[config.mk]
export PLATFORM = asap7
export DESIGN_NAME = hub75_scan_ctrl
export DESIGN_NICKNAME = d
export VERILOG_FILES = /design/src/rtl/hub75_scan_ctrl.sv
export SDC_FILE = /design/constraint.sdc
export NUM_CORES = 1
export LEC_CHECK = 0
export ABC_AREA = 1
export BUFFER_PORTS_ARGS = -buffer_cell BUFx2_ASAP7_75t_R
export CAP_MARGIN = 20
export CELL_PAD_IN_SITES_DETAIL_PLACEMENT = 0
export CELL_PAD_IN_SITES_GLOBAL_PLACEMENT = 1
export CORE_AREA = 1 1 11.8 12
export CORNER = BC
export DETAILED_ROUTE_END_ITERATION = 16
export DIE_AREA = 0 0 12.8 13
export PLACE_DENSITY_LB_ADDON = 0.1
export RECOVER_POWER = 50
export SYNTH_ARGS = -nofsm -noshare
export SYNTH_HDL_FRONTEND = slang
export SYNTH_SLANG_ARGS = --single-unit
[constraint.sdc]
# times in ps, capacitances in fF
create_clock -name clk -period 255 [get_ports clk]
set_input_delay 25.5 -clock clk [delete_from_list [all_inputs] [get_ports clk]]
set_output_delay 25.5 -clock clk [all_outputs]
set_load 0.5 [all_outputs]
[src/rtl/hub75_scan_ctrl.sv]
// HUB75 row/bit-plane scan sequencer: row preload/swap, column streaming, latch and BCM blanking.
// Optional anti-ghosting blank guard after each SHOW: define HUB75_SCAN_GHOST_GUARD_EN.
module hub75_scan_ctrl #(
  parameter int N_ROWS       = 32,
  parameter int N_COLS       = 64,
  parameter int N_PLANES     = 8,
  parameter int GUARD_CYCLES = 4,
  parameter int LOG_N_ROWS   = $clog2(N_ROWS),
  parameter int LOG_N_COLS   = $clog2(N_COLS),
  parameter int LOG_N_PLANES = $clog2(N_PLANES)
) (
  input  logic                    clk,
  input  logic                    rst,
  input  logic                    ctrl_run,
  input  logic [7:0]              cfg_bcm_lsb,
  output logic [LOG_N_ROWS-1:0]   rd_row_addr,
  output logic                    rd_row_load,
  input  logic                    rd_row_rdy,
  output logic                    rd_row_swap,
  output logic [LOG_N_COLS-1:0]   rd_col_addr,
  output logic                    rd_en,
  output logic                    sh_valid,
  output logic [LOG_N_PLANES-1:0] sh_plane,
  output logic [LOG_N_ROWS-1:0]   phy_addr,
  output logic                    phy_le,
  output logic                    phy_blank,
  output logic                    frame_start
);

  localparam int TW = 8 + N_PLANES - 1;

  typedef enum logic [3:0] {
    S_IDLE, S_PRIME, S_SWAP, S_SHIFT, S_SETTLE, S_LATCH, S_SHOW, S_GUARD, S_NEXT, S_DRAIN
  } state_t;

  state_t                  r_state;
  logic [LOG_N_ROWS-1:0]   r_cur_row;
  logic [LOG_N_PLANES-1:0] r_plane;
  logic [TW-1:0]           r_timer;
  logic                    r_settle;
  logic [LOG_N_ROWS-1:0]   r_rd_row_addr;
  logic                    r_rd_row_load;
  logic                    r_rd_row_swap;
  logic [LOG_N_COLS-1:0]   r_rd_col_addr;
  logic                    r_rd_en;
  logic                    r_sh_valid;
  logic [LOG_N_PLANES-1:0] r_sh_plane;
  logic [LOG_N_ROWS-1:0]   r_phy_addr;
  logic                    r_phy_le;
  logic                    r_phy_blank;
  logic                    r_frame_start;
`ifdef HUB75_SCAN_GHOST_GUARD_EN
  localparam int GW = $clog2(GUARD_CYCLES + 1);
  logic [GW-1:0]           r_guard;
`endif

  logic [LOG_N_ROWS-1:0] w_row_inc;
  logic                  w_last_plane;
  logic [7:0]            w_lsb;
  logic [TW-1:0]         w_show_len;

  assign w_row_inc    = (r_cur_row == LOG_N_ROWS'(N_ROWS - 1)) ? '0 : r_cur_row + 1'b1;
  assign w_last_plane = (r_plane == LOG_N_PLANES'(N_PLANES - 1));
  assign w_lsb        = (cfg_bcm_lsb == 8'd0) ? 8'd1 : cfg_bcm_lsb;
  assign w_show_len   = TW'(w_lsb) << r_plane;

  always_ff @(posedge clk) begin
    if (!rst) begin
      r_state       <= S_IDLE;
      r_cur_row     <= '0;
      r_plane       <= '0;
      r_timer       <= '0;
      r_settle      <= 1'b0;
      r_rd_row_addr <= '0;
      r_rd_row_load <= 1'b0;
      r_rd_row_swap <= 1'b0;
      r_rd_col_addr <= '0;
      r_rd_en       <= 1'b0;
      r_sh_valid    <= 1'b0;
      r_sh_plane    <= '0;
      r_phy_addr    <= '0;
      r_phy_le      <= 1'b0;
      r_phy_blank   <= 1'b1;
      r_frame_start <= 1'b0;
`ifdef HUB75_SCAN_GHOST_GUARD_EN
      r_guard       <= '0;
`endif
    end else begin
      r_rd_row_load <= 1'b0;
      r_rd_row_swap <= 1'b0;
      r_frame_start <= 1'b0;
      r_phy_le      <= 1'b0;
      r_sh_valid    <= r_rd_en;
      r_sh_plane    <= r_plane;
      case (r_state)
        S_IDLE: begin
          if (ctrl_run) begin
            r_rd_row_load <= 1'b1;
            r_rd_row_addr <= '0;
            r_state       <= S_PRIME;
          end
        end
        // rdy seen during the load cycle is stale (previous buffer), so ignore it there.
        S_PRIME: begin
          if (rd_row_rdy && !r_rd_row_load) begin
            r_rd_row_swap <= 1'b1;
            r_rd_row_load <= 1'b1;
            r_rd_row_addr <= w_row_inc;
            r_state       <= S_SWAP;
          end
        end
        S_SWAP: begin
          r_plane       <= '0;
          r_rd_en       <= 1'b1;
          r_rd_col_addr <= '0;
          r_frame_start <= (r_cur_row == '0);
          r_state       <= S_SHIFT;
        end
        S_SHIFT: begin
          if (r_rd_col_addr == LOG_N_COLS'(N_COLS - 1)) begin
            r_rd_en  <= 1'b0;
            r_settle <= 1'b0;
            r_state  <= S_SETTLE;
          end else begin
            r_rd_col_addr <= r_rd_col_addr + 1'b1;
          end
        end
        S_SETTLE: begin
          if (r_settle) begin
            r_phy_le   <= 1'b1;
            r_phy_addr <= r_cur_row;
            r_state    <= S_LATCH;
          end else begin
            r_settle <= 1'b1;
          end
        end
        S_LATCH: begin
          r_phy_blank <= 1'b0;
          r_timer     <= w_show_len;
          r_state     <= S_SHOW;
        end
        S_SHOW: begin
          if (r_timer == TW'(1)) begin
            r_phy_blank <= 1'b1;
`ifdef HUB75_SCAN_GHOST_GUARD_EN
            r_guard     <= GW'(GUARD_CYCLES);
            r_state     <= S_GUARD;
`else
            if (!w_last_plane) begin
              r_plane       <= r_plane + 1'b1;
              r_rd_en       <= 1'b1;
              r_rd_col_addr <= '0;
              r_state       <= S_SHIFT;
            end else begin
              r_cur_row <= w_row_inc;
              r_state   <= S_NEXT;
            end
`endif
          end else begin
            r_timer <= r_timer - 1'b1;
          end
        end
`ifdef HUB75_SCAN_GHOST_GUARD_EN
        S_GUARD: begin
          if (r_guard <= GW'(1)) begin
            if (!w_last_plane) begin
              r_plane       <= r_plane + 1'b1;
              r_rd_en       <= 1'b1;
              r_rd_col_addr <= '0;
              r_state       <= S_SHIFT;
            end else begin
              r_cur_row <= w_row_inc;
              r_state   <= S_NEXT;
            end
          end else begin
            r_guard <= r_guard - 1'b1;
          end
        end
`endif
        S_NEXT: begin
          if (!ctrl_run) begin
            r_state <= S_DRAIN;
          end else if (rd_row_rdy) begin
            r_rd_row_swap <= 1'b1;
            r_rd_row_load <= 1'b1;
            r_rd_row_addr <= w_row_inc;
            r_state       <= S_SWAP;
          end
        end
        S_DRAIN: begin
          if (rd_row_rdy) begin
            r_cur_row <= '0;
            r_state   <= S_IDLE;
          end
        end
        default: r_state <= S_IDLE;
      endcase
    end
  end

  assign rd_row_addr = r_rd_row_addr;
  assign rd_row_load = r_rd_row_load;
  assign rd_row_swap = r_rd_row_swap;
  assign rd_col_addr = r_rd_col_addr;
  assign rd_en       = r_rd_en;
  assign sh_valid    = r_sh_valid;
  assign sh_plane    = r_sh_plane;
  assign phy_addr    = r_phy_addr;
  assign phy_le      = r_phy_le;
  assign phy_blank   = r_phy_blank;
  assign frame_start = r_frame_start;

endmodule

After elaboration in Yosys (flattened, before gate mapping)
Index checks and enable logic that the tools add are counted.

cells by class
  $add $sub $neg = 4
  equality and inequality tests = 25
  shifts and indexed selects = 1
  multiplexer cells = 44
  reductions and logical operators = 23

operator list
  kind                                                                    number
  5-bit two-way mux                                                       8
  4-bit two-way mux                                                       9
  4-bit one-hot mux with 9 select lines                                   1
  15-bit one-hot mux with 2 select lines                                  1
  2-bit != test, second input constant                                    12
  6-bit two-way mux                                                       3
  6-bit one-hot mux with 3 select lines                                   1
  15-bit by 1-bit equality test with 1-bit output, second input constant  1
  15-bit two-way mux                                                      1
  5-bit one-hot mux with 3 select lines                                   1
  8-bit by 3-bit << shifter with 15-bit output                            1
  15-bit by 1-bit subtractor with 15-bit output, second input constant    1
  4-bit by 3-bit equality test with 1-bit output, second input constant   3
  2-bit AND reduction                                                     6
  4-bit AND reduction                                                     3
  5-bit one-hot mux with 2 select lines                                   1
  1-bit two-way mux                                                       9
  4-bit by 2-bit equality test with 1-bit output, second input constant   2
  4-bit equality test, second input constant                              2
  8-bit zero test                                                         1
  8-bit two-way mux                                                       1
  2-bit nonzero test                                                      4
  7-bit AND reduction                                                     1
  6-bit by 1-bit adder with 6-bit output, second input constant           1
  other kinds (18)                                                        23

word-level totals
  flip-flop bits (word level) = 54
  input port bits = 12
  output and inout port bits = 26
  word-level logic and storage cells = 113

Depth between registers and ports, before layout
Gate-level depths: netlist (run 1).

  depth after elaboration = 5
  gate-level depth with buffers = 9
  depth with buffers taken out = 9

Least setup slack after synthesis (run 1)
OpenSTA, ideal clock, no wires.

  path type = reg-to-reg
  from = register r_state[3]
  to = register r_timer[4]
  library setup time = 15.4 ps
  arrival time = 204.5 ps
  required time = 239.6 ps
  setup slack = 35.1 ps
  cell stages (with the launch flop) = 9
  buffers on the path = 1
  cells stage by stage = DFFHQNx1 > INVx2 > NOR2x2 > NAND2x2 > AOI21x1 > NOR2x2 > BUFx4f > AO21x1 > AOI21x1

between the ends
  word-level cells in the longest chain between the ends = 3

RTL lines
  what                                                                  line  text
  start: declaration                                                    36    state_t r_state;
  start signal: assignment                                              69    r_state <= S_IDLE;
  start signal: assignment                                              100   r_state <= S_PRIME;
  start signal: assignment                                              109   r_state <= S_SWAP;
  4-bit by 3-bit equality test with 1-bit output                        95    case (r_state)
  2-bit != test (no line) / 2-bit nonzero test (equally long branches)  --
  2-bit AND reduction (no line)                                         --
  end signal: assignment                                                139   r_timer <= w_show_len;
  end signal: assignment                                                160   r_timer <= r_timer - 1'b1;
  end: declaration                                                      39    logic [TW-1:0] r_timer;

Several ways; a longest one is shown, not always the timed one.
A chain may end at the register's enable or synchronous reset.

Worst setup path after layout (run 1)
  from = register r_state[0]
  to = register r_state[2]

between the ends
  word-level cells in the longest chain between the ends = 3

RTL lines
  what                                                             line
  4-bit equality test, or another cell as far along                95
  3-bit != test (no line) / 2-bit != test (equally long branches)  --
  7-bit AND reduction (no line)                                    --

Several ways; a longest one is shown, not always the timed one.

==> results of run 1 <==
-- synth_stat cells (all sizes together) --
cell	n
NAND2	75
INV	72
NOR2	55
DFFHQN	54
AOI21	50
AO21	39
OAI21	23
AND2	20
BUF	14
OA21	14
AND3	11
NAND3	8
XOR2	8
OR3	6
OR4	6
OA211	5
OR2	3
AND4	2
NOR3	2
AO22	1
AOI211	1
AOI22	1
OA22	1
-- cell type report --
cell class | instances | area [sq um] | share of cell area
clock inverter | 2 | 0.190 | 0.00321
clock buffer | 6 | 0.744 | 0.0126
multi-input combinational | 331 | 33.3 | 0.563
sequential | 54 | 15.7 | 0.266
timing repair buffer | 47 | 3.60 | 0.0609
tap | 80 | 2.33 | 0.0394
inverter | 72 | 3.24 | 0.0547
-- power breakdown --
part           switching [mW]  leakage (nW)  total, mW  internal, mW
combinational           0.192          28.6      0.294         0.102
clock                   0.112         0.756      0.192        0.0800
sequential             0.0196          8.86      0.369         0.350
-- critical path, cell delays in order (launching register included) --
cell	delay, ps
DFFHQNx1	52
INVx2	13
NOR2x1	18
NAND2x2	21
AOI21x1	41
NOR2x1	38
INVx2	21
OAI21x1	11
AOI21x1	9
-- how the worst max path moves through the flow --
stage | to | slack, ps | from | cells after the start
CTS | r_state[2] | 18 | r_state[0] | 8
global route | r_state[2] | 5 | r_state[0] | 8
global placement | rd_col_addr[0] | 23 | r_state[0] | 8
floorplan | r_timer[4] | 35 | r_state[3] | 8
detailed placement | r_state[1] | 20 | r_state[0] | 8
finish | r_state[2] | 12 | r_state[0] | 8
-- cells by family (layout without fill, tap and decap cells) --
family	Yosys count	after routing	synth area share
flops	54	54	0.295
compound gates	135	135	0.272
buf+inv	86	127	0.0809
xor+xnor	8	8	0.0241
simple gates	188	188	0.327
-- metal layers --
metal  GRT usage  vias to the layer above  share of wire
M7             0                        -              0
M4        0.0156                       33          0.043
M3         0.160                      102           0.51
M5        0.0304                        0          0.037
M1             -                     1593              -
M6             0                        0              0
M2         0.165                     1981           0.41
-- state kept, by name, summed over array words and instances, names as in the netlist --
name	count
r_timer	15
rd_col_addr	6
phy_addr	5
r_cur_row	5
rd_row_addr	5
r_state	4
r_plane	3
sh_plane	3
frame_start	1
phy_blank	1
phy_le	1
r_settle	1
rd_en	1
rd_row_load	1
rd_row_swap	1
sh_valid	1
-- through the flow --
stage,util,std cells,hold slack (ps),cell area (sq um),total power [mW]
after global placement,0.502,584,35.0,58.3,0.680
after detailed placement,0.502,584,35.3,58.3,0.680
final,0.510,592,10.9,59.1,0.856
after global routing,0.510,592,10.4,59.1,0.888
after CTS,0.510,592,9.71,59.2,0.864
after floorplan,-,471,34.1,53.3,0.633
==> metrics.csv, run 1 <==
stage,metric,value,unit
worst_setup_path,Crit Path Class,reg -> reg,
global_route,GR Overflow Total,0,
clocking,later-pin clock latency in the skew report,47,ps
layout,Antenna diodes,0,
logic_synthesis,Post-Synthesis Cells,471,
logic_synthesis,ranking of synthesized cells by area,"DFFHQNx1, NAND2x1, AOI21x1, NOR2x1, AO21x1",
min_path,hold worst-path end,rd_col_addr[0],
placed_design,post-DP HPWL,788,microns
sta,clk_skew,4.08,ps
detailed_routing,drt wl/cell,1.67,microns
logic_synthesis,number of synthesized register bits,54,
sta,RSZ-0062 raised after global routing,no,
layout,# fillers,682,
layout,layout cell share with drive strength beyond 1,0.225,
logic_synthesis,Synth Warn #,1,
die,Starting Density,0.460,
detailed_routing,M4 WL post-DR,42,microns
sta,Max Fclk,4120,MHz
detailed_routing,DR vias/cell,6.27,
placed_design,pre-CTS setup slack,20.3,ps
detailed_routing,vias after detailed routing,3709,
detailed_routing,Detailed Route Iter0 Violations,54,
clocking,root buf cell,BUFx4,
global_route,first-pass GRT wire length,1.64,mm
global_route,largest net degree at the start of global routing,18,
worst_setup_path,Critical R2R Capture,r_state[2],
sta,relative slew slack,0.760,
die,Die Y,13,microns
power_and_ir_drop,Lkg Pwr,38.3,nW
clocking,setup bufs post-CTS,0,
logic_synthesis,post-synth top area cell,DFFHQNx1,
sta,Finish-stage setup viols,0,
logic_synthesis,"Net Count, Synth",483,
detailed_routing,Final ANT Viol Nets,0,
worst_setup_path,endpoint class of the critical path,flip-flop,
worst_setup_path,flop2flop setup slack,12,ps
die,total die area,166,sq um
min_path,HP Class,in -> reg,
logic_synthesis,"Distinct cells, synth",28,
worst_setup_path,WP data required,289,ps
global_route,vias in the first global route,3579,
logic_synthesis,Synth top area share,0.295,
die,Core Area,116,sq um
layout,"leading cell type in the layout, fill and taps excluded",NAND2x1,
layout,most frequent cells in the layout,"NAND2x1, INVx1, DFFHQNx1",
sta,final setup margin,12.2,ps
clocking,CTS Hold Bufs,0,
min_path,WHS Path Cells,3,
worst_setup_path,worst-path fanout max,10,
power_and_ir_drop,Max rail drop VDD,7250,uV
logic_synthesis,syn avg cell area,0.113,sq um
run,Max-cap violations,0,
logic_synthesis,Post-Syn Area,53.3,sq um
global_route,All-Layer GR Usage,0.0765,
placed_design,Final Wtd Congestion,0.496,
sta,worst slew pin tran,76.9,ps
power_and_ir_drop,PwrDens,14500,mW/mm^2
detailed_routing,wire length on M2,404,microns
sta,setup_tns,0,ps
worst_setup_path,Startpoint Class,flip-flop,
worst_setup_path,reg2reg start,r_state[0],
detailed_routing,DR WL M3,503,microns
logic_synthesis,part of the Yosys area used for sequential elements,0.295,
clocking,H-Tree Depth,2,
status,status,"finished, final reports clean",
placed_design,port bufs,37,
detailed_routing,drt first pass iters,3,
min_path,Hold Startpoint,rst,
clocking,clk buf depth,2,
worst_setup_path,WP data arrival,276,ps
detailed_routing,Routed Wire Length,987,microns
clocking,clk sinks,54,
clocking,TritonCTS clock tree,built,
worst_setup_path,worst reg2reg path depth,8,
layout,Area Growth Syn to Fin,10.9,%
sta,final clock period utilization by the worst path,0.952,
sta,fin. max-slew vios,0,
detailed_routing,DRC viols,0,
sta,endpoints failing hold,0,
clocking,TritonCTS Buffers,5,
layout,Layout Nets,523,
die,die width,12.8,microns
sta,post-route minimum period,243,ps
die,Ports,38,
die,Rows,40,
clocking,clock-pin slew on the worst setup and hold paths,24,ps
clocking,cts repair resizes,0,
(Power assumes the default switching activity.)
==> inputs of run 2 (changes only) <==
==> constraint.sdc (replaced) <==
# times in ps, capacitances in fF
create_clock -name clk -period 255 [get_ports clk]
set_input_delay 12.75 -clock clk [delete_from_list [all_inputs] [get_ports clk]]
set_output_delay 12.75 -clock clk [all_outputs]
set_load 0.5 [all_outputs]
==> metrics.csv, run 2 (synthesis gave the netlist of run 1 again) <==
stage,metric,value,unit,change
clocking,TritonCTS clock tree,built,,unchanged
detailed_routing,DRC viols,0,,unchanged
sta,RSZ-0062 raised after global routing,no,,unchanged
layout,Final Util,0.510,,about the same
clocking,TritonCTS Buffers,5,,unchanged
worst_setup_path,Crit. Startpoint,r_state[0],,unchanged
clocking,cts repair resizes,0,,unchanged
detailed_routing,Routed Wire Length,987,microns,unchanged
layout,"leading cell type in the layout, fill and taps excluded",NAND2x1,,unchanged
layout,Biggest register,r_timer,,unchanged
placed_design,port bufs,37,,unchanged
layout,Antenna diodes,0,,unchanged
layout,Final Cell Area,59.2,sq um,was 59.1 sq um
worst_setup_path,Crit-path slowest cell,DFFHQNx1,,unchanged
worst_setup_path,worst reg2reg path depth,8,,unchanged
clocking,root buf cell,BUFx4,,unchanged
sta,fin. max-slew vios,0,,unchanged
layout,final non-filler cell total,593,,was 592
status,status,"finished, final reports clean",,unchanged
worst_setup_path,endpoint class of the critical path,flip-flop,,unchanged
worst_setup_path,reg2reg start,r_state[0],,unchanged
global_route,vias in the first global route,3585,,"was 3,579"
worst_setup_path,CP Cell Sequence,INVx2 -> NOR2x1 -> NAND2x2 -> AOI21x1 -> NOR2x1 -> INVx2 -> OAI21x1 -> AOI21x1,,unchanged
detailed_routing,M4 WL post-DR,42,microns,unchanged
clocking,clock-pin slew on the worst setup and hold paths,24,ps,about the same
global_route,first-pass GRT wire length,1.65,mm,was 1.64 mm
sta,Max Fclk,4120,MHz,about the same
worst_setup_path,Setup crit end,r_state[2],,unchanged
min_path,HP Class,in -> reg,,unchanged
sta,setup_tns,0,ps,unchanged
global_route,All-Layer GR Usage,0.0766,,was 0.0765
detailed_routing,drt wl/cell,1.66,microns,was 1.67 microns
sta,final clock period utilization by the worst path,0.953,,was 0.952
worst_setup_path,WP data required,289,ps,about the same
clocking,clk buf depth,2,,unchanged
detailed_routing,Detailed Route Iter0 Violations,51,,was 54
worst_setup_path,Critical R2R Capture,r_state[2],,unchanged
clocking,H-Tree Depth,2,,unchanged
worst_setup_path,CP max stage delay,52,ps,about the same
worst_setup_path,WP data arrival,277,ps,was 276 ps
sta,endpoints failing hold,0,,unchanged
clocking,later-pin clock latency in the skew report,47,ps,about the same
detailed_routing,DR vias/cell,6.28,,was 6.27
die,Die Y,13,microns,unchanged
die,total die area,166,sq um,unchanged
power_and_ir_drop,Lkg Pwr,38.3,nW,about the same
detailed_routing,wire length on M2,404,microns,unchanged
die,Ports,38,,unchanged
sta,clk_skew,4.08,ps,about the same
die,Core Area,116,sq um,unchanged
power_and_ir_drop,Pwr Total,0.856,mW,about the same
placed_design,post-DP HPWL,788,microns,unchanged
placed_design,pre-CTS setup slack,20.3,ps,unchanged
die,Starting Density,0.460,,unchanged
detailed_routing,vias after detailed routing,3722,,"was 3,709"
worst_setup_path,WP buf/inv,2,,unchanged
worst_setup_path,worst-path fanout max,10,,unchanged
min_path,WHS Path Cells,4,,was 3
detailed_routing,drt first pass iters,3,,unchanged
sta,Hold WS,5.36,ps,was 10.9 ps
power_and_ir_drop,PwrDens,14500,mW/mm^2,about the same
layout,# fillers,684,,was 682
sta,Finish-stage setup viols,0,,unchanged
layout,most frequent cells in the layout,"NAND2x1, INVx1, DFFHQNx1",,unchanged
worst_setup_path,flop2flop setup slack,12,ps,about the same
worst_setup_path,"delay-heaviest family, CP",simple AND/OR/NAND/NOR gates,,unchanged
worst_setup_path,Crit Path Class,reg -> reg,,unchanged
clocking,clk sinks,54,,unchanged
layout,Layout Nets,524,,was 523
placed_design,total placed instance area,58.3,sq um,unchanged
detailed_routing,Final ANT Viol Nets,0,,unchanged
placed_design,Final Wtd Congestion,0.496,,unchanged
run,Max-cap violations,0,,unchanged
global_route,largest net degree at the start of global routing,18,,unchanged
layout,layout cell share with drive strength beyond 1,0.226,,was 0.225
sta,post-route minimum period,243,ps,about the same
placed_design,Inst Count DP,584,,unchanged
layout,Area Growth Syn to Fin,11.0,%,was 10.9%
power_and_ir_drop,Max rail drop VDD,7250,uV,about the same
detailed_routing,DR WL M3,503,microns,unchanged
worst_setup_path,Stages on worst setup path,8,,unchanged
sta,relative slew slack,0.760,,about the same
sta,worst slew pin tran,76.9,ps,about the same
die,die width,12.8,microns,unchanged
sta,final setup margin,12.0,ps,was 12.2 ps
worst_setup_path,Startpoint Class,flip-flop,,unchanged
layout,max reg flops,15,,unchanged
global_route,GR Overflow Total,0,,unchanged
die,Rows,40,,unchanged
## run 2: power by group
group / leakage (nW) / internal (mW) / switching (mW)
clock: 0.756 / 0.0800 / 0.112
sequential: 8.86 / 0.350 / 0.0196
combinational: 28.7 / 0.103 / 0.192
## run 2: what timing repair did
action | CTS | global route
hold buffers | 1 | 0
endpoints found under the hold margin | 2 | 0
setup buffers | 0 | 0
## run 2: worst reg2reg max path, stage delays in order, from the launching register on
cell      delay, ps
DFFHQNx1         52
INVx2            14
NOR2x1           18
NAND2x2          21
AOI21x1          44
NOR2x1           39
INVx2            22
OAI21x1          11
AOI21x1           9
## run 2: worst min path at each step
| stage | start | slack, ps | end |
|---|---|---|---|
| floorplan | cfg_bcm_lsb[7] | 32 | r_timer[14] |
| finish | cfg_bcm_lsb[7] | 5 | r_timer[14] |
| detailed placement | phy_blank | 35 | phy_blank |
| global placement | phy_blank | 35 | phy_blank |
| global route | cfg_bcm_lsb[7] | 5 | r_timer[14] |
| CTS | cfg_bcm_lsb[7] | 4 | r_timer[14] |
## run 2: final cells by class
type	count	area, sq um	area share
Tap cell	80	2.33	0.0394
Clock buffer	6	0.744	0.0126
Clock inverter	2	0.190	0.00320
Multi-Input combinational cell	331	33.3	0.562
Inverter	72	3.24	0.0547
Sequential cell	54	15.7	0.266
Timing Repair Buffer	48	3.67	0.0621
## run 2: per-layer routing
| metal | vias up | part of all wire | GRT usage |
|---|---|---|---|
| M5 | 0 | 0.037 | 0.0309 |
| M3 | 103 | 0.51 | 0.160 |
| M1 | 1595 | - | - |
| M6 | 0 | 0 | 0 |
| M2 | 1991 | 0.41 | 0.165 |
| M4 | 33 | 0.043 | 0.0156 |
| M7 | - | 0 | 0 |
